$ cat src/rtl/ulpb_rx_fifo.sv
// ulpb_rx_fifo: receive-side message buffer behind the ULPB node RX port.
// Each received word is acknowledged with a 4-phase RX_REQ/RX_ACK handshake
// and written speculatively. A message becomes visible to the host only when
// its final word is accepted. Partial messages are rolled back on RX_FAIL or
// on lack of space, so the host never observes fragments.
module ulpb_rx_fifo #(
    parameter int ADDR_WIDTH = 8,
    parameter int DATA_WIDTH = 32,
    parameter int DEPTH      = 8,
    parameter int PTR_WIDTH  = 3
) (
    input  logic                  CLK_EXT,
    input  logic                  RESETn,
    input  logic [ADDR_WIDTH-1:0] RX_ADDR,
    input  logic [DATA_WIDTH-1:0] RX_DATA,
    input  logic                  RX_PEND,
    input  logic                  RX_REQ,
    input  logic                  RX_FAIL,
    output logic                  RX_ACK,
    output logic [ADDR_WIDTH-1:0] HOST_ADDR,
    output logic [DATA_WIDTH-1:0] HOST_DATA,
    output logic                  HOST_LAST,
    output logic                  HOST_VALID,
    input  logic                  HOST_RD,
    output logic [PTR_WIDTH:0]    ENTRY_CNT,
    output logic                  OVERFLOW,
    input  logic                  OVF_CLR
);

    localparam int               ENTRY_W  = ADDR_WIDTH + DATA_WIDTH + 1;
    localparam logic [PTR_WIDTH:0] LP_DEPTH = (PTR_WIDTH + 1)'(DEPTH);
    localparam logic [PTR_WIDTH:0] LP_ONE   = {{PTR_WIDTH{1'b0}}, 1'b1};

    typedef enum logic [1:0] {
        ST_IDLE     = 2'd0,
        ST_ACK_WAIT = 2'd1,
        ST_DROP     = 2'd2,
        ST_DROP_ACK = 2'd3
    } state_t;

    // Synchronizer flops for the node-side asynchronous strobes
    logic r_req_meta;
    logic r_req_sync;
    logic r_fail_meta;
    logic r_fail_sync;
    logic r_fail_sync_d;

    // FSM, pointers and status registers
    state_t             r_state;
    logic [PTR_WIDTH:0] r_wr_ptr;
    logic [PTR_WIDTH:0] r_cm_ptr;
    logic [PTR_WIDTH:0] r_rd_ptr;
    logic               r_ack;
    logic               r_ovf;
    logic               r_host_valid;
    logic [PTR_WIDTH:0] r_entry_cnt;

    // Entry storage: {addr, data, last}
    logic [ENTRY_W-1:0] r_mem [DEPTH];

    // Combinational control
    logic               w_req_s;
    logic               w_fail_e;
    logic [PTR_WIDTH:0] w_spec_cnt;
    logic               w_full;
    logic               w_pop;
    state_t             w_state_base;
    state_t             w_state_nxt;
    logic               w_wr_en;
    logic [PTR_WIDTH:0] w_wr_ptr_nxt;
    logic [PTR_WIDTH:0] w_cm_ptr_nxt;
    logic [PTR_WIDTH:0] w_rd_ptr_nxt;
    logic               w_ack_nxt;
    logic               w_ovf_set;
    logic [ENTRY_W-1:0] w_head;

    assign w_req_s    = r_req_sync;
    assign w_fail_e   = r_fail_sync & ~r_fail_sync_d;
    assign w_spec_cnt = r_wr_ptr - r_rd_ptr;
    assign w_full     = (w_spec_cnt == LP_DEPTH);
    assign w_pop      = HOST_RD & r_host_valid;
    assign w_rd_ptr_nxt = r_rd_ptr + {{PTR_WIDTH{1'b0}}, w_pop};

    // Two-flop synchronizers for RX_REQ / RX_FAIL plus a delay flop for the fail edge
    always_ff @(posedge CLK_EXT or negedge RESETn) begin
        if (!RESETn) begin
            r_req_meta    <= 1'b0;
            r_req_sync    <= 1'b0;
            r_fail_meta   <= 1'b0;
            r_fail_sync   <= 1'b0;
            r_fail_sync_d <= 1'b0;
        end else begin
            r_req_meta    <= RX_REQ;
            r_req_sync    <= r_req_meta;
            r_fail_meta   <= RX_FAIL;
            r_fail_sync   <= r_fail_meta;
            r_fail_sync_d <= r_fail_sync;
        end
    end

    // FSM state register
    always_ff @(posedge CLK_EXT or negedge RESETn) begin
        if (!RESETn) begin
            r_state <= ST_IDLE;
        end else begin
            r_state <= w_state_nxt;
        end
    end

    // Next-state logic; an abort pulls the drop states back to normal reception
    always_comb begin
        w_state_base = r_state;
        case (r_state)
            ST_IDLE: begin
                if (w_req_s) begin
                    if (w_full && RX_PEND) begin
                        w_state_base = ST_DROP_ACK;
                    end else begin
                        w_state_base = ST_ACK_WAIT;
                    end
                end else begin
                    w_state_base = ST_IDLE;
                end
            end
            ST_ACK_WAIT: begin
                if (!w_req_s) begin
                    w_state_base = ST_IDLE;
                end else begin
                    w_state_base = ST_ACK_WAIT;
                end
            end
            ST_DROP: begin
                if (w_req_s) begin
                    if (RX_PEND) begin
                        w_state_base = ST_DROP_ACK;
                    end else begin
                        w_state_base = ST_ACK_WAIT;
                    end
                end else begin
                    w_state_base = ST_DROP;
                end
            end
            ST_DROP_ACK: begin
                if (!w_req_s) begin
                    w_state_base = ST_DROP;
                end else begin
                    w_state_base = ST_DROP_ACK;
                end
            end
            default: begin
                w_state_base = ST_IDLE;
            end
        endcase

        w_state_nxt = w_state_base;
        if (w_fail_e) begin
            case (w_state_base)
                ST_DROP:     w_state_nxt = ST_IDLE;
                ST_DROP_ACK: w_state_nxt = ST_ACK_WAIT;
                default:     w_state_nxt = w_state_base;
            endcase
        end else begin
            w_state_nxt = w_state_base;
        end
    end

    // Per-state actions: store/drop the word, move pointers, drive the acknowledge
    always_comb begin
        w_wr_en      = 1'b0;
        w_wr_ptr_nxt = r_wr_ptr;
        w_cm_ptr_nxt = r_cm_ptr;
        w_ack_nxt    = r_ack;
        w_ovf_set    = 1'b0;
        case (r_state)
            ST_IDLE: begin
                if (w_req_s) begin
                    w_ack_nxt = 1'b1;
                    if (!w_full) begin
                        if (!w_fail_e) begin
                            w_wr_en      = 1'b1;
                            w_wr_ptr_nxt = r_wr_ptr + LP_ONE;
                            if (!RX_PEND) begin
                                w_cm_ptr_nxt = r_wr_ptr + LP_ONE;
                            end else begin
                                w_cm_ptr_nxt = r_cm_ptr;
                            end
                        end else begin
                            w_wr_en = 1'b0;
                        end
                    end else begin
                        w_wr_ptr_nxt = r_cm_ptr;
                        w_ovf_set    = 1'b1;
                    end
                end else begin
                    w_ack_nxt = 1'b0;
                end
            end
            ST_ACK_WAIT: begin
                if (!w_req_s) begin
                    w_ack_nxt = 1'b0;
                end else begin
                    w_ack_nxt = 1'b1;
                end
            end
            ST_DROP: begin
                if (w_req_s) begin
                    w_ack_nxt = 1'b1;
                end else begin
                    w_ack_nxt = 1'b0;
                end
            end
            ST_DROP_ACK: begin
                if (!w_req_s) begin
                    w_ack_nxt = 1'b0;
                end else begin
                    w_ack_nxt = 1'b1;
                end
            end
            default: begin
                w_ack_nxt = 1'b0;
            end
        endcase

        // An abort discards every uncommitted word of the current message
        if (w_fail_e) begin
            w_wr_ptr_nxt = r_cm_ptr;
        end else begin
            w_wr_ptr_nxt = w_wr_ptr_nxt;
        end
    end

    // Pointer, acknowledge, overflow and host-status registers
    always_ff @(posedge CLK_EXT or negedge RESETn) begin
        if (!RESETn) begin
            r_wr_ptr     <= {(PTR_WIDTH + 1){1'b0}};
            r_cm_ptr     <= {(PTR_WIDTH + 1){1'b0}};
            r_rd_ptr     <= {(PTR_WIDTH + 1){1'b0}};
            r_ack        <= 1'b0;
            r_ovf        <= 1'b0;
            r_host_valid <= 1'b0;
            r_entry_cnt  <= {(PTR_WIDTH + 1){1'b0}};
        end else begin
            r_wr_ptr     <= w_wr_ptr_nxt;
            r_cm_ptr     <= w_cm_ptr_nxt;
            r_rd_ptr     <= w_rd_ptr_nxt;
            r_ack        <= w_ack_nxt;
            r_host_valid <= (w_cm_ptr_nxt != w_rd_ptr_nxt);
            r_entry_cnt  <= w_cm_ptr_nxt - w_rd_ptr_nxt;
            if (w_ovf_set) begin
                r_ovf <= 1'b1;
            end else if (OVF_CLR) begin
                r_ovf <= 1'b0;
            end else begin
                r_ovf <= r_ovf;
            end
        end
    end

    // Entry storage write port (contents need no reset; pointers gate visibility)
    always_ff @(posedge CLK_EXT) begin
        if (w_wr_en) begin
            r_mem[r_wr_ptr[PTR_WIDTH-1:0]] <= {RX_ADDR, RX_DATA, ~RX_PEND};
        end
    end

    assign w_head     = r_mem[r_rd_ptr[PTR_WIDTH-1:0]];
    assign HOST_ADDR  = w_head[ENTRY_W-1 -: ADDR_WIDTH];
    assign HOST_DATA  = w_head[DATA_WIDTH:1];
    assign HOST_LAST  = w_head[0];
    assign HOST_VALID = r_host_valid;
    assign ENTRY_CNT  = r_entry_cnt;
    assign OVERFLOW   = r_ovf;
    assign RX_ACK     = r_ack;

endmodule
$ cat config.mk
export PLATFORM = ihp-sg13g2
export DESIGN_NAME = ulpb_rx_fifo
export DESIGN_NICKNAME = d
export VERILOG_FILES = /design/src/rtl/ulpb_rx_fifo.sv
export SDC_FILE = /design/constraint.sdc
export NUM_CORES = 1
export LEC_CHECK = 0
export BUFFER_PORTS_ARGS = -buffer_cell sg13g2_buf_2
export CORE_ASPECT_RATIO = 0.5
export CORE_MARGIN = 24
export CORE_UTILIZATION = 61
export CTS_BUF_LIST = sg13g2_buf_2 sg13g2_buf_4 sg13g2_buf_8
export DETAILED_ROUTE_END_ITERATION = 10
export HOLD_SLACK_MARGIN = 0.08
export PLACE_DENSITY = 0.79
export SLEW_MARGIN = 20
export SYNTH_ARGS = -nofsm -noshare
export SYNTH_HDL_FRONTEND = slang
export SYNTH_SLANG_ARGS = --single-unit
$ cat constraint.sdc
create_clock -name CLK_EXT -period 1.5 [get_ports CLK_EXT]
set_input_delay 0.15 -clock CLK_EXT [delete_from_list [all_inputs] [get_ports CLK_EXT]]
set_output_delay 0.15 -clock CLK_EXT [all_outputs]
set_load 0.05 [all_outputs]
$ cat ihp-sg13g2_excerpts/config.mk
# Excerpt of ihp-sg13g2/config.mk
# A value set with ?= is a default, which the design's own settings replace.
export DONT_USE_CELLS += \
sg13g2_lgcp_1 \
sg13g2_sighold \
sg13g2_slgcp_1 \
sg13g2_dfrbp_2
export MIN_ROUTING_LAYER    ?= Metal2
export MAX_ROUTING_LAYER    ?= Metal5
$ cat ihp-sg13g2_excerpts/tech.lef
# Excerpt of ihp-sg13g2/lef/sg13g2_tech.lef
LAYER Metal1
  TYPE ROUTING ;
  DIRECTION HORIZONTAL ;
  PITCH 0.42 ;
  WIDTH 0.16 ;
END Metal1
LAYER Metal2
  TYPE ROUTING ;
  DIRECTION VERTICAL ;
  PITCH 0.48 ;
  WIDTH 0.20 ;
END Metal2
LAYER Metal3
  TYPE ROUTING ;
  DIRECTION HORIZONTAL ;
  PITCH 0.42 ;
  WIDTH 0.20 ;
END Metal3
LAYER Metal4
  TYPE ROUTING ;
  DIRECTION VERTICAL ;
  PITCH 0.48 ;
  WIDTH 0.20 ;
END Metal4
LAYER Metal5
  TYPE ROUTING ;
  DIRECTION HORIZONTAL ;
  PITCH 0.42 ;
  WIDTH 0.20 ;
END Metal5
# Excerpt of ihp-sg13g2/lef/sg13g2_stdcell.lef
SITE CoreSite
  CLASS CORE ;
  SIZE 0.48 BY 3.78 ;
END CoreSite
$ cat ihp-sg13g2_excerpts/setRC.tcl
# Excerpt of ihp-sg13g2/setRC.tcl
# Resistance in kohm and capacitance in pF, per um of wire. Final timing uses extracted values instead.
set_layer_rc -layer Metal2 -resistance 2.53519E-03 -capacitance 1.69121E-04
set_layer_rc -layer Metal3 -resistance 1.54329E-03 -capacitance 1.82832E-04
set_layer_rc -layer Metal4 -resistance 6.31424E-04 -capacitance 1.66454E-04
set_layer_rc -layer Metal5 -resistance 6.84051E-04 -capacitance 8.57431E-05
set_wire_rc -signal -resistance 2.07259E-03 -capacitance 1.73072E-04
set_wire_rc -clock -resistance 2.48603E-03 -capacitance 1.44812E-04
$ cat ihp-sg13g2_excerpts/cells.lib
/* Parts of the Liberty data used for synthesis and timing (excerpt, values as in the source). It
   holds, for a selection of cell families, the type with the most instances after synthesis (run
   1). Some cells of the worst setup path after layout (run 1) are included. Delay tables are given
   for some arcs of that path, cut to the rows and columns near its slews and loads. Of an arc's
   conditions, only those that set its delay on the path are kept. The other tables are samples, cut
   to their first index points. Everything else is left out. */
/* ihp-sg13g2/lib/sg13g2_stdcell_typ_1p20V_25C.lib */
library (sg13g2_stdcell_typ_1p20V_25C) {
  delay_model : table_lookup;
  capacitive_load_unit (1,pf);
  leakage_power_unit : "1pW";
  time_unit : "1ns";
  voltage_unit : "1V";
  nom_temperature : 25;
  nom_voltage : 1.2;
  operating_conditions (sg13g2_stdcell_typ_1p20V_25C) {
    process : 1;
    temperature : 25;
    voltage : 1.2;
  }
  power_lut_template (POWER_7x7ds1) {
    variable_1 : input_transition_time;
    variable_2 : total_output_net_capacitance;
  }
  lu_table_template (TIMING_DELAY_7x7ds1) {
    variable_1 : input_net_transition;
    variable_2 : total_output_net_capacitance;
  }
  power_lut_template (passive_POWER_7x1ds1) {
    variable_1 : input_transition_time;
  }
  cell (sg13g2_buf_1) {
    area : 7.2576;
    cell_leakage_power : 110.317;
    pin (X) {
      direction : "output";
      function : "A";
      max_capacitance : 0.3;
    }
    pin (A) {
      direction : "input";
      capacitance : 0.00226339;
    }
  }
  cell (sg13g2_buf_8) {
    area : 23.5872;
    pin (X) {
      direction : "output";
      function : "A";
      max_capacitance : 2.4;
      timing () {
        related_pin : "A";
        timing_sense : positive_unate;
        timing_type : combinational;
        cell_rise (TIMING_DELAY_7x7ds1) {
          index_1 ("0.0186, 0.0966");
          index_2 ("0.001, 0.1872");
          values ( \
            "0.0558704, 0.128711", \
            "0.0936785, 0.167695" \
          );
        }
      }
    }
    pin (A) {
      direction : "input";
      capacitance : 0.00856578;
    }
  }
  cell (sg13g2_dfrbpq_1) {
    area : 48.9888;
    cell_leakage_power : 510.516;
    pin (Q) {
      direction : "output";
      function : "IQ";
      max_capacitance : 0.3;
    }
    pin (CLK) {
      direction : "input";
      capacitance : 0.00276968;
      internal_power () {
        rise_power (passive_POWER_7x1ds1) {
          index_1 ("0.0186, 0.0966");
          values ( \
            "0.0110468, 0.0106605" \
          );
        }
      }
    }
    pin (D) {
      direction : "input";
      capacitance : 0.00141962;
    }
    pin (RESET_B) {
      direction : "input";
      capacitance : 0.00508666;
    }
    ff (IQ,IQN) {
      clear : "RESET_B'";
      clocked_on : "CLK";
      next_state : "D";
    }
  }
  cell (sg13g2_dfrbpq_2) {
    area : 50.8032;
    pin (Q) {
      direction : "output";
      function : "IQ";
      max_capacitance : 0.6;
      timing () {
        related_pin : "CLK";
        timing_sense : non_unate;
        timing_type : rising_edge;
        cell_rise (TIMING_DELAY_7x7ds1) {
          index_1 ("0.0186, 0.0966");
          index_2 ("0.001, 0.0468, 0.078");
          values ( \
            "0.167479, 0.239245, 0.282804", \
            "0.205028, 0.276785, 0.320311" \
          );
        }
      }
    }
    pin (CLK) {
      direction : "input";
      capacitance : 0.00277906;
    }
    pin (D) {
      direction : "input";
      capacitance : 0.00142328;
    }
    pin (RESET_B) {
      direction : "input";
      capacitance : 0.00513072;
    }
    ff (IQ,IQN) {
      clear : "RESET_B'";
      clocked_on : "CLK";
      next_state : "D";
    }
  }
  cell (sg13g2_mux2_1) {
    area : 18.144;
    cell_leakage_power : 246.339;
    pin (X) {
      direction : "output";
      function : "(!S*A0)+(S*A1)";
      max_capacitance : 0.3;
      internal_power () {
        related_pin : "S";
        rise_power (POWER_7x7ds1) {
          index_1 ("0.0186, 0.0966");
          index_2 ("0.001, 0.0234");
          values ( \
            "0.00907677, 0.00945737", \
            "0.00898543, 0.00934673" \
          );
        }
      }
    }
    pin (A0) {
      direction : "input";
      capacitance : 0.00278055;
    }
    pin (A1) {
      direction : "input";
      capacitance : 0.00288461;
    }
    pin (S) {
      direction : "input";
      capacitance : 0.00505031;
    }
  }
  cell (sg13g2_mux2_2) {
    area : 19.9584;
    pin (X) {
      direction : "output";
      function : "(!S*A0)+(S*A1)";
      max_capacitance : 0.6;
      timing () {
        related_pin : "A1";
        timing_sense : positive_unate;
        timing_type : combinational;
        cell_fall (TIMING_DELAY_7x7ds1) {
          index_1 ("0.0186, 0.0966");
          index_2 ("0.001, 0.0468");
          values ( \
            "0.117097, 0.20561", \
            "0.1503, 0.239162" \
          );
        }
      }
    }
    pin (A0) {
      direction : "input";
      capacitance : 0.00277208;
    }
    pin (A1) {
      direction : "input";
      capacitance : 0.00287527;
    }
    pin (S) {
      direction : "input";
      capacitance : 0.00504218;
    }
  }
  cell (sg13g2_mux4_1) {
    area : 38.1024;
    pin (X) {
      direction : "output";
      function : "(A0*(!S0*!S1))+(A1*(S0*!S1))+(A2*(!S0*S1))+(A3*(S0*S1))";
      max_capacitance : 0.3;
      timing () {
        related_pin : "S0";
        timing_sense : negative_unate;
        timing_type : combinational;
        when : "(A2 * !A3 * S1)";
        cell_fall (TIMING_DELAY_7x7ds1) {
          index_1 ("0.0186, 0.0966");
          index_2 ("0.001, 0.0234");
          values ( \
            "0.194835, 0.275779", \
            "0.234428, 0.315231" \
          );
        }
      }
    }
    pin (A0) {
      direction : "input";
      capacitance : 0.0027824;
    }
    pin (A1) {
      direction : "input";
      capacitance : 0.00275974;
    }
    pin (A2) {
      direction : "input";
      capacitance : 0.00278105;
    }
    pin (A3) {
      direction : "input";
      capacitance : 0.00284281;
    }
    pin (S0) {
      direction : "input";
      capacitance : 0.00824878;
    }
    pin (S1) {
      direction : "input";
      capacitance : 0.00501805;
    }
  }
  cell (sg13g2_nand2_1) {
    area : 7.2576;
    cell_leakage_power : 81.2456;
    pin (Y) {
      direction : "output";
      function : "!(A*B)";
      max_capacitance : 0.3;
    }
    pin (A) {
      direction : "input";
      capacitance : 0.00288593;
    }
    pin (B) {
      direction : "input";
      capacitance : 0.00297812;
    }
  }
  cell (sg13g2_o21ai_1) {
    area : 9.072;
    cell_leakage_power : 126.64;
    pin (Y) {
      direction : "output";
      function : "!((A1+A2)*B1)";
      max_capacitance : 0.3;
    }
    pin (A1) {
      direction : "input";
      capacitance : 0.00337155;
    }
    pin (A2) {
      direction : "input";
      capacitance : 0.0033406;
    }
    pin (B1) {
      direction : "input";
      capacitance : 0.00320963;
    }
  }
}
# Word level (Yosys, flattened, before mapping)
# Memory sizes are Yosys's and may differ from the RTL's.
# Index checks and enable logic that the tools add are counted.
# totals
register_bits,26
ram_bits,328
input_bits,47
output_inout_bits,48
wordCells,67
memories,1
# memory_table
name,words,width,read_ports,rd_clocked_by_memory_dff,write_ports,line,rtl
r_mem,8,41,1,0,1,59,logic [ENTRY_W-1:0] r_mem [DEPTH];
# classes
addsub,4
n_eq_ne,7
muxes,31
bitwise_logic,4
n_reduce_logical,7
# ops
op,count
4-bit two-way mux,9
1-bit two-way mux,15
2-bit two-way mux,5
2-bit == test (second input constant),4
2-bit one-hot mux with 4 select lines,1
4-bit subtractor,2
2-bit nonzero test,3
4-bit by 1-bit adder with 4-bit output,1
4-bit by 1-bit adder with 4-bit output (second input constant),1
4-bit == test (second input constant),1
4-bit != test,1
2-bit one-hot mux with 2 select lines,1
4-bit OR reduction,1
1-bit AND,2
2-bit by 1-bit == test with 1-bit output (second input constant),1
2-bit logical NOT,1
1-bit NOT,2
2-bit AND reduction,1
1-bit logical AND,1

# Depth between registers and ports, before layout
# Gate-level depths: netlist (run 1).
# depth
depth_word,9
ltp_mapped,10
mapped_depth_nobuf,7

# Least setup slack after synthesis (run 1)
# Ideal clock, no wire load.
# synth_timing
path_kind,reg2reg
start,register r_state[0]
end,"register r_host_valid, in the netlist HOST_VALID"
setup_time_ns,0.127
arrival_time_ns,1.223
path_slack_ns,0.150
path_stages_with_launch,9
n_path_buf,1
period_less_slack_ns,1.350
cell_sequence,dfrbpq_1 > nor2b_2 > nand2b_1 > buf_2 > nor3_2 > mux2_1 > xnor2_1 > and2_1 > nand3b_1
# synth_via
elab_chain_cells,3
# synth_lines
element,line,rtl
"start, declared",49,state_t r_state;
"start signal, assigned",106,r_state <= w_state_nxt;
2-bit logical NOT,174,case (r_state)
4-bit two-way mux,174,
via w_cm_ptr_nxt[3],71,logic [PTR_WIDTH:0] w_cm_ptr_nxt;
4-bit != test,247,r_host_valid <= (w_cm_ptr_nxt != w_rd_ptr_nxt);
"end signal, assigned",247,
"end, declared",55,logic r_host_valid;
# The timed path passes the listed nets, and every way through them passes these cells.
# A chain may end at the register's enable or synchronous reset.

# Worst setup path after layout (run 1)
# layout_timing
start,register r_rd_ptr[2]
end,output HOST_DATA[23]
# layout_via
elab_chain_cells,1
# layout_lines
element,line,rtl
"start, declared",52,logic [PTR_WIDTH:0] r_rd_ptr;
"start signal, assigned",237,r_rd_ptr <= {(PTR_WIDTH + 1){1'b0}};
"start signal, assigned",245,r_rd_ptr <= w_rd_ptr_nxt;
memory read 8 x 41 bit,--,
"end, declared",21,"output logic [DATA_WIDTH-1:0] HOST_DATA,"
# No other way between the ends.

# The excerpt's cells in the synthesized netlist (run 1)
# synth_cells_by_type
lib_cell,count,area_um2
mux2_1,368,6677.0
dfrbpq_1,353,17293.0
mux4_1,82,3124.4
buf_1,58,420.9
buf_8,26,613.3
o21ai_1,18,163.3
nand2_1,17,123.4
other types (25),104,1660.1
all cells,1026,30075.4

# Cell delays on the worst setup path of the routed design (run 1)
# Extracted parasitics: loads include the wires, and delays are computed at the effective capacitance, not at the whole load.
# layout_launch
path_kind,reg2out
launch_clk_at_ns,0.3114
# layout_arcs
lib_cell,pins,edge_in_out,wire_delay_in_ns,input_slew_ns,fanout,load_cap_pF,cell_delay_ns
dfrbpq_2,CLK to Q,rise to rise,0.0000,0.0348,3,0.0264,0.2149
buf_8,A to X,rise to rise,0.0004,0.0650,8,0.0962,0.1139
buf_16,A to X,rise to rise,0.0044,0.0613,2,0.0387,0.0840
buf_16,A to X,rise to rise,0.0004,0.0251,8,0.1060,0.0779
mux4_1,S0 to X,rise to fall,0.0028,0.0394,1,0.0054,0.2211
mux2_2,A1 to X,fall to fall,0.0000,0.0444,1,0.0183,0.1614
buf_8,A to X,fall to fall,0.0004,0.0582,1,0.0540,0.1002
# layout_path_end
arrival_time_ns,1.2945
t_required_ns,1.3500
path_slack_ns,0.0555

==> qor.txt, run 1 <==
Count of antenna-violating nets left after detailed routing = 0
Required time worst endpoint = 1.35 ns
Startpoint of the most critical register-to-register path = r_rd_ptr[3]
Commonest non-fill, non-tap cell in the layout = mux2_1
Vias in the first global route = 10278
Root buf cell = buf_8
CTS Buffer Depth = 3
All-Layer GR Usage = 8.502%
Clock Skew = 0.01159 ns
Synthesis-to-layout area growth = 18.37%
Post-detailed-placement cell area = 32730 µm²
First-pass iteration count of the detailed router = 4
Number of H-tree levels = 3
Final setup violating endpoints = 0
Netlist Area Pre-Place = 30080 µm²
Total net switching power = 10300 µW
Max stage delay on crit path = 0.22 ns
Final-report max-slew violation count = 0
Cell area after layout = 35600 µm²
Pins over their fanout limit = 0
Transition time at the pin with the least slew margin = 0.2498 ns
Maximum number of pins on one net before global-route repair = 9
Die Footprint = 74220 µm²
Vias per std cell = 5.816
Switch share = 25.53%
Avg Cell Area, Syn = 29.31 µm²
Clock-pin slew of the registers on the worst-case setup and hold paths = 0.03 ns
Net total in the final layout = 1601
# diodes = 0
Clock tree sinks = 353
Ratio of total power to cell area = 1134 nW/µm²
Setup crit start kind = register
Warnings from Yosys = 1
Inst Count DP = 1450
Fraction of power consumed by combinational cells = 35.9%
Width of the chip = 362.0 µm
Overall via count from detail_route = 9056
Number of well taps = 0
Internal power = 30050 µW
Post-route DRC violation count = 0
Wirelength per Cell = 31.06 µm
Layout Cells excl Fill = 1557
Outcome = finished clean
Routed wire length = 48370 µm
Clock tree from TritonCTS = done
Setup repair after global routing missed its margin = true
Row Count = 40
Final core area utilization = 75.00%
Worst Min Path Start = RX_DATA[19]
Share of final-layout standard cells stronger than drive strength 1 = 16.96%
Relative contribution of sequential cells to total power = 51.3%
Cell Chain, Critical Path = buf_8, buf_16, buf_16, mux4_1, mux2_2, buf_8
GP Congestion = 0.4785
Type of the most critical hold path = input pin to register
Final Critical Period = 1.444 ns
CP Max Fanout = 8
Later-pin clock latency in the skew report = 0.31 ns
Period utilisation layout = 96.30%
Number of buffers created by CTS = 54
First DRT Iteration DRCs = 363
Relative max-transition margin = 90.04%
Endpoints failing hold = 0
Leakage = 1.047 µW
Launch point of the worst path = r_rd_ptr[2]
Fmax achieved = 692.3 MHz
Die Ht = 205.0 µm
Worst path slowest cell = mux4_1
CP Buf/Inv Count = 4
Commonest cells after routing, fill and taps aside = 366 x mux2_1, 351 x dfrbpq_1, 328 x tiehi
Aggregate global routing overflow = 0
Placed wire-length estimate = 35180 µm
First-pass GRT wire length = 75270 µm
Max_cap viols = 0
Number of ports placed on the die boundary = 95
Critical Path End Type = output pin
Total core area = 47460 µm²
IO buf count = 94
Cell count after synthesis = 1026
Top cell family by delay on the critical path = multiplexers
Clock network power share = 12.7%
Total of flip-flops plus latches after synthesis = 353
Antenna violations before repair = 0
Setup Crit Path Kind = register to output pin
Maximum VDD drop = 9.366 mV
Most used DFF post-synth = dfrbpq_1
CP arrival = 1.29 ns
Starting utilization of the core area = 63.36%
Sequential element share of the synthesized area = 57.50%
Post-synth cell types = 32
Yosys cell counts (all sizes together) (2+ instances only):
master,instances,area (µm²)
nor2,5,43.55
a21oi,5,45.36
nor3,2,32.66
nand3,6,54.43
xor2,7,101.6
mux2,368,6677
a22oi,3,32.55
and4,3,43.55
nand4,3,32.66
or2,2,18.14
dfrbpq,353,17290
nand2,18,134.3
mux4,82,3124
a221oi,3,43.55
buf,113,1869
o21ai,18,163.3
xnor2,11,159.7
nor2b,2,21.77
and2,3,27.22
inv,9,52.62
nand2b,7,63.50
logic make-up after synthesis:
| family | count (synthesis) | share of synthesized area (%) |
|---|---|---|
| compound gates | 29 | 0.9468 |
| xor+xnor | 18 | 0.8687 |
| buf+inv | 122 | 6.389 |
| flops | 353 | 57.50 |
| mux | 450 | 32.59 |
| other cells | 1 | 0.02413 |
| simple gates | 53 | 1.683 |
metrics by stage:
stage | setup WS (ns) | power, µW | setup TNS, ns | hold WS, ns
final | 0.05551 | 40360 | 0 | 0.1089
after global routing | -0.04280 | 42040 | -0.2624 | 0.08142
after CTS | -0.03896 | 39990 | -0.3065 | 0.08156
after detailed placement | 0.05489 | 34150 | 0 | 0.1900
after global placement | 0.08722 | 33730 | 0 | 0.1871
after floorplan | 0.1498 | 30990 | 0 | 0.1822
sequential cells by signal, summed over array words and instances (netlist names):
| register | count |
|---|---|
| ENTRY_CNT | 4 |
| HOST_VALID | 1 |
| OVERFLOW | 1 |
| r_cm_ptr | 4 |
| r_fail_meta | 1 |
| r_fail_sync | 1 |
| r_fail_sync_d | 1 |
| r_mem | 328 |
| r_rd_ptr | 4 |
| r_req_meta | 1 |
| r_req_sync | 1 |
| r_state | 2 |
| r_wr_ptr | 4 |
worst register-to-register path, stage delays in order, from the launching register on:
cell	delay [ns]
dfrbpq_1	0.21
xor2_1	0.15
nand4_1	0.18
nand2_2	0.10
nor3_2	0.05
nand3_1	0.07
buf_4	0.13
buf_2	0.19
mux2_1	0.21
metal layers:
layer | vias up | global-route usage [%] | routed length (µm) | share of wire (%)
Metal1 | 4840 | - | - | -
Metal2 | 4138 | 21.19 | 27160 | 56
Metal3 | 78 | 13.61 | 20880 | 43
Metal4 | 0 | 0.01146 | 331 | 0.68
Metal5 | - | 0 | 0 | 0
final cells by class:
class / count / area (µm²)
Clock buffer: 57 / 1344
Clock inverter: 2 / 23.59
Fill cell: 1742 / 11860
Inverter: 9 / 58.06
Multi-Input combinational cell: 550 / 10860
Sequential cell: 353 / 17300
Tie cell: 328 / 2380
Timing Repair Buffer: 258 / 3634
final timing paths:
path,cells after the start,slack [ns],endpoint
worst max-delay path,6,0.06,HOST_DATA[23]
min in group asynchronous,2,0.45,r_req_meta
worst min-delay path,2,0.11,r_mem[5][20]
worst min register to register,0,0.20,r_req_sync
max in group asynchronous,3,0.73,r_state[1]
worst max register to register,8,0.08,r_mem[5][34]
timing repair:
| item | in CTS | in global routing |
|---|---|---|
| setup endpoints to repair | 41 | 201 |
| hold buffers | 43 | 2 |
| pin swaps | 0 | 6 |
| hold endpoints to repair | 254 | 5 |
| setup buffers | 0 | 3 |
| resized for setup | 74 | 54 |
power by group through the flow:
stage               Sequential, µW  Combinational [µW]  Clock, µW
detailed placement           20900               13300          0
floorplan                    20300               10700          0
finish                       20700               14500       5140
CTS                          20700               14100       5190
global route                 21100               15400       5530
global placement             20600               13100          0
(Power assumes the default switching activity.)
==> run 2: changes to the inputs <==
--- a/config.mk
+++ b/config.mk
@@ -5,7 +5,7 @@
 export SDC_FILE = /design/constraint.sdc
 export NUM_CORES = 1
 export LEC_CHECK = 0
-export BUFFER_PORTS_ARGS = -buffer_cell sg13g2_buf_2
+export BUFFER_PORTS_ARGS = -buffer_cell sg13g2_buf_4
 export CORE_ASPECT_RATIO = 0.5
 export CORE_MARGIN = 24
 export CORE_UTILIZATION = 61
==> run 2 against run 1 <==
Net effect:
- die area is the same
- routed wire length grew 0.20%
- register-to-register slack lost 0.02 ns
- utilization grew 0.98 points
- critical path depth is the same
- largest power group unchanged
==> qor.txt, run 2 (same netlist as run 1, synthesis figures left out) <==
Number of H-tree levels = 3 (unchanged)
Number of ports placed on the die boundary = 95 (unchanged)
Top cell family by delay on the critical path = buffers and inverters
CP arrival = 1.33 ns (+0.04 ns)
Routed wire length = 48470 µm (+0.20%)
Vias per std cell = 5.805 (-0.19%)
Overall via count from detail_route = 9097 (+0.45%)
Relative max-transition margin = 92.16% (+2.1 points)
Slack of the critical path = 0.02296 ns (-0.03255 ns)
Ratio of total power to cell area = 1128 nW/µm² (-0.48%)
Row Count = 40 (unchanged)
All-Layer GR Usage = 8.499% (about the same)
Aggregate global routing overflow = 0 (unchanged)
Final sum of negative setup slack = 0 ns (unchanged)
Leakage = 1.032 µW (-1.4%)
Antenna violations before repair = 0 (unchanged)
First-pass GRT wire length = 75020 µm (-0.32%)
Clock Skew = 0.01318 ns (+0.001592 ns)
Setup repair after global routing missed its margin = true
Flip-flop count of the largest register, all copies and words added = 328 (unchanged)
Cell Chain, Critical Path = buf_8, buf_16, buf_4, mux4_1, mux2_1, buf_4
Setup crit start kind = register
Outcome = finished clean
Critical Path End Type = output pin
Later-pin clock latency in the skew report = 0.31 ns (about the same)
Die Footprint = 74220 µm² (unchanged)
Startpoint of the most critical register-to-register path = r_rd_ptr[2]
Width of the chip = 362.0 µm (unchanged)
Root buf cell = buf_8
Clock-pin slew of the registers on the worst-case setup and hold paths = 0.03 ns (about the same)
Maximum number of pins on one net before global-route repair = 9 (unchanged)
Max stage delay on crit path = 0.26 ns (+0.04 ns)
Placed wire-length estimate = 35040 µm (-0.40%)
Endpoints failing hold = 0 (unchanged)
CTS Buffer Depth = 3 (unchanged)
Number of buffers created by CTS = 54 (unchanged)
Pins over their fanout limit = 0 (unchanged)
Net total in the final layout = 1611 (+0.62%)
Post-route DRC violation count = 0 (unchanged)
Period utilisation layout = 98.47% (+2.2 points)
Fmax achieved = 677.0 MHz (-2.2%)
Type of the most critical hold path = register to register
Worst path slowest cell = mux4_1
Wirelength per Cell = 30.93 µm (-0.44%)
Maximum VDD drop = 16.53 mV (+76%)
Commonest non-fill, non-tap cell in the layout = mux2_1
Final-report max-slew violation count = 0 (unchanged)
Clock tree from TritonCTS = done
Count of antenna-violating nets left after detailed routing = 0 (unchanged)
Synthesis-to-layout area growth = 19.92%
Transition time at the pin with the least slew margin = 0.1966 ns (-0.05318 ns)
Number of well taps = 0 (unchanged)
Final Critical Period = 1.477 ns (+0.03255 ns)
First DRT Iteration DRCs = 361 (-0.55%)
CP Max Fanout = 8 (unchanged)
Share of final-layout standard cells stronger than drive strength 1 = 16.98% (+0.019 points)
CP Buf/Inv Count = 4 (unchanged)
Post-placement worst setup slack = 0.04828 ns (-0.006609 ns)
Commonest cells after routing, fill and taps aside = 366 x mux2_1, 351 x dfrbpq_1, 328 x tiehi
Die Ht = 205.0 µm (unchanged)
Max_cap viols = 0 (unchanged)
GP Congestion = 0.4769 (-0.33%)
Final core area utilization = 75.99% (+0.98 points)
# diodes = 0 (unchanged)
Vias in the first global route = 10298 (+0.19%)
Final setup violating endpoints = 0 (unchanged)
Launch point of the worst path = r_rd_ptr[2]
Starting utilization of the core area = 63.36% (unchanged)
First-pass iteration count of the detailed router = 4 (unchanged)
Total core area = 47460 µm² (unchanged)
Required time worst endpoint = 1.35 ns (about the same)
Clock tree sinks = 353 (unchanged)
Cell type with the highest occurrence count on the critical path = buf_4
Worst Min Path Start = r_fail_meta
IO buf count = 94 (unchanged)
Setup Crit Path Kind = register to output pin
==> run 2: cell count changes in the layout (fill, tap and decap cells not counted), sizes merged <==
cell and delta:
dlygate4sd3 +1, buf +9
==> run 2: through the flow <==
| step | hold slack (ns) | power, µW | cells | cell area [µm²] |
|---|---|---|---|---|
| 2_1_floorplan | 0.1822 | 30990 | 1353 | 32450 |
| 3_3_place_gp | 0.1884 | 34410 | 1449 | 33240 |
| 3_5_place_dp | 0.1860 | 34830 | 1449 | 33240 |
| 4_1_cts | 0.1948 | 40540 | 1558 | 35710 |
| 5_1_grt | 0.1966 | 42310 | 1567 | 36070 |
| 6_report | 0.1937 | 40690 | 1567 | 36070 |
==> run 2: per-layer routing <==
layer   global-route usage (%)  routed length (µm)  vias to the layer above
Metal5                       0                   0                        -
Metal4                       0                 641                        2
Metal3                   13.57               20850                       79
Metal2                   21.23               26970                     4154
Metal1                       -                   -                     4862
==> run 2: area by class of cell <==
cell class,count,area (µm²)
inverter,9,54.43
sequential,353,17300
clock buffer,57,1344
clock inverter,2,23.59
fill,1704,11400
tie,328,2380
timing repair buffer,268,4102
multi-input combinational,550,10860
==> run 2: report_power, final <==
group | switching, µW | internal, µW
combinational | 6380 | 8450
clock | 2340 | 2810
sequential | 1640 | 19100
==> run 2: what timing repair did <==
item | 4_1_cts | 5_1_grt
hold buffers | 46 | 0
gates cloned | 0 | 0
resized for setup | 50 | 44
hold endpoints to repair | 333 | 0
setup endpoints to repair | 40 | 226
setup buffers | 4 | 9
pin swaps | 0 | 6
==> run 2: final timing paths <==
kind	endpoint	slack, ns	cells past startpoint
min in group asynchronous	r_cm_ptr[0]	0.41	2
worst min-delay path	r_fail_sync	0.19	0
worst max register to register	r_mem[1][0]	0.06	11
max in group asynchronous	r_cm_ptr[1]	0.69	4
worst max-delay path	HOST_DATA[21]	0.02	6
worst min register to register	r_fail_sync	0.19	0
==> run 3: changes to the inputs <==
--- a/config.mk
+++ b/config.mk
@@ -11,6 +11,7 @@
 export CORE_UTILIZATION = 61
 export CTS_BUF_LIST = sg13g2_buf_2 sg13g2_buf_4 sg13g2_buf_8
 export DETAILED_ROUTE_END_ITERATION = 10
+export GPL_TIMING_DRIVEN = 0
 export HOLD_SLACK_MARGIN = 0.08
 export PLACE_DENSITY = 0.79
 export SLEW_MARGIN = 20
==> run 3 against run 2 <==
Net effect:
- routed wire length increased by 30%
- the flow now finishes with violations (negative setup slack)
- non-clock buffer count increased by 41
- largest cell class unchanged
- cell count increased by 2.6%
- largest power group unchanged
- critical endpoint is now r_mem[1][38]
==> qor.txt, run 3 (same netlist as run 1, synthesis figures left out) <==
Outcome = complete, but fails checks
Failing checks = negative setup slack
# diodes = 0 (unchanged)
R2r endpoint = r_mem[1][38]
CP Buf/Inv Count = 5 (+1)
Cell type with the highest occurrence count on the critical path = buf_8
Startpoint of the most critical register-to-register path = r_rd_ptr[2]
Number of well taps = 0 (unchanged)
Maximum number of pins on one net before global-route repair = 9 (unchanged)
CP Max Fanout = 8 (unchanged)
Vias per std cell = 6.361 (+9.6%)
Area taken by multi-input logic gates = 10900 µm² (+0.33%)
Final core area utilization = 83.40% (+7.4 points)
Max_cap viols = 0 (unchanged)
Clock tree from TritonCTS = done
First-pass GRT wire length = 83350 µm (+11%)
Die Footprint = 74220 µm² (unchanged)
Transition time at the pin with the least slew margin = 0.2485 ns (+0.05190 ns)
Hold-critical path endpoint = r_mem[3][3]
Critical Path End Type = register
Share of final-layout standard cells stronger than drive strength 1 = 19.47% (+2.5 points)
Final Critical Period = 1.742 ns (+0.2652 ns)
Slack of the critical path = -0.2423 ns (-0.2652 ns)
Number of H-tree levels = 3 (unchanged)
Overall via count from detail_route = 10229 (+12%)
CTS Buffer Depth = 3 (unchanged)
Net total in the final layout = 1652 (+2.5%)
Width of the chip = 362.0 µm (unchanged)
Count of antenna-violating nets left after detailed routing = 0 (unchanged)
Switch share = 26.61% (+1.2 points)
Die Ht = 205.0 µm (unchanged)
Post-route DRC violation count = 0 (unchanged)
Routed wire length = 62880 µm (+30%)
Type of the most critical hold path = input pin to register
Total core area = 47460 µm² (unchanged)
Placed wire-length estimate = 38350 µm (+9.5%)
Worst path slowest cell = nand3_1
Fmax achieved = 574.0 MHz (-15%)
Setup Crit Path Kind = register to register
Root buf cell = buf_8
Clock network power share = 11.8% (-0.9 points)
Synthesis-to-layout area growth = 31.62%
Clock Skew = 0.01245 ns (-0.0007360 ns)
Clock-pin slew of the registers on the worst-case setup and hold paths = 0.04 ns (about the same)
Setup crit start kind = register
Wirelength per Cell = 39.10 µm (+26%)
Period utilisation layout = 116.2% (+18 points)
Clock tree sinks = 353 (unchanged)
Required time worst endpoint = 1.69 ns (+0.34 ns)
Max stage delay on crit path = 0.22 ns (-0.04 ns)
Vias in the first global route = 10594 (+2.9%)
Number of ports placed on the die boundary = 95 (unchanged)
Depth of the worst register-to-register path = 11 (unchanged)
All-Layer GR Usage = 9.675% (+1.2 points)
IO buf count = 53 (-44%)
Worst Min Path Start = RX_DATA[2]
GP Congestion = 0.4774 (+0.10%)
Internal power = 32370 µW (+6.7%)
Total net switching power = 11740 µW (+13%)
Aggregate global routing overflow = 0 (unchanged)
First DRT Iteration DRCs = 581 (+61%)
Final-report max-slew violation count = 0 (unchanged)
Fraction of power consumed by combinational cells = 40.8% (+4.3 points)
Worst hold-check slack = 0.1322 ns (-0.06149 ns)
Number of buffers created by CTS = 54 (unchanged)
Flop2flop setup slack = -0.24 ns (-0.30 ns)
Commonest cells after routing, fill and taps aside = 361 x mux2_1, 351 x dfrbpq_1, 328 x tiehi
Flip-flop count of the largest register, all copies and words added = 328 (unchanged)
Final setup violating endpoints = 371 (+371)
Endpoints failing hold = 0 (unchanged)
Top cell family by delay on the critical path = simple AND/OR/NAND/NOR gates
Cell Chain, Critical Path = buf_8, buf_8, xnor2_1, nand4_1, nand2_2, nor3_2, nand3_1, buf_8, buf_16, buf_16, mux2_1
Maximum VDD drop = 32.56 mV (+97%)
CP arrival = 1.93 ns (+0.60 ns)
Later-pin clock latency in the skew report = 0.32 ns (about the same)
Leakage = 0.9473 µW (-8.2%)
Relative contribution of sequential cells to total power = 47.4% (-3.5 points)
Setup repair after global routing missed its margin = true
Ratio of total power to cell area = 1114 nW/µm² (-1.2%)
Row Count = 40 (unchanged)
Commonest non-fill, non-tap cell in the layout = mux2_1
Antenna violations before repair = 0 (unchanged)
Relative max-transition margin = 90.09% (-2.1 points)
Total of fill cells in the finished design = 1299 (-24%)
Sequential standard cell area = 17300 µm² (unchanged)
Starting utilization of the core area = 63.36% (unchanged)
Hold path depth = 2 (+2)
Pins over their fanout limit = 0 (unchanged)
First-pass iteration count of the detailed router = 5 (+1)
[run 3: what timing repair did]
action,in CTS,in global routing
pin swaps,11,21
hold endpoints to repair,10,0
hold buffers,5,0
setup buffers,25,57
gates resized for setup,269,121
endpoints found under the setup margin,373,373
[run 3: worst max path at each step]
stage                startpoint      endpoint  slack [ns]  depth (start not counted)
floorplan            r_state[0]    HOST_VALID        0.15                          8
global route        r_rd_ptr[2]  r_mem[1][38]       -0.30                         11
global placement    r_rd_ptr[2]  HOST_DATA[0]       -0.12                          6
CTS                 r_rd_ptr[2]  HOST_DATA[0]       -0.09                          8
finish              r_rd_ptr[2]  r_mem[1][38]       -0.24                         11
detailed placement  r_rd_ptr[0]  HOST_DATA[0]       -0.59                          9
[run 3: stage by stage]
| step | power (µW) | TNS, ns | area (µm²) | setup slack (ns) | cells |
|---|---|---|---|---|---|
| global placement | 34530 | -2.583 | 33220 | -0.1156 | 1406 |
| CTS | 42440 | -6.872 | 37390 | -0.09035 | 1555 |
| detailed placement | 35300 | -155.57 | 33660 | -0.5930 | 1467 |
| global route | 45560 | -82.31 | 39590 | -0.3029 | 1608 |
| floorplan | 30990 | 0 | 32450 | 0.1498 | 1353 |
| finish | 44110 | -57.40 | 39590 | -0.2423 | 1608 |
[run 3: area by class of cell]
cell class / instances / area share [%]
clock inverters: 2 / 0.05958
tie cells: 328 / 6.013
repair buffers: 198 / 12.14
flip-flops and latches: 353 / 43.69
plain buffers: 111 / 7.022
inverters: 9 / 0.1375
clock buffers: 57 / 3.396
multi-input cells: 550 / 27.54
[run 3: layer usage]
metal | track usage (%) | wire, µm | vias to the layer above
Metal3 | 15.64 | 25850 | 268
Metal5 | 0 | 12 | -
Metal1 | - | - | 4974
Metal4 | 0.1261 | 1876 | 3
Metal2 | 23.80 | 35140 | 4984
[run 3: power groups by stage]
stage	sequential, µW	combinational [µW]	clock (µW)
finish	20900	18000	5210
global placement	20500	14000	0
detailed placement	20800	14500	0
global route	21200	18800	5570
floorplan	20300	10700	0
CTS	20700	16600	5170
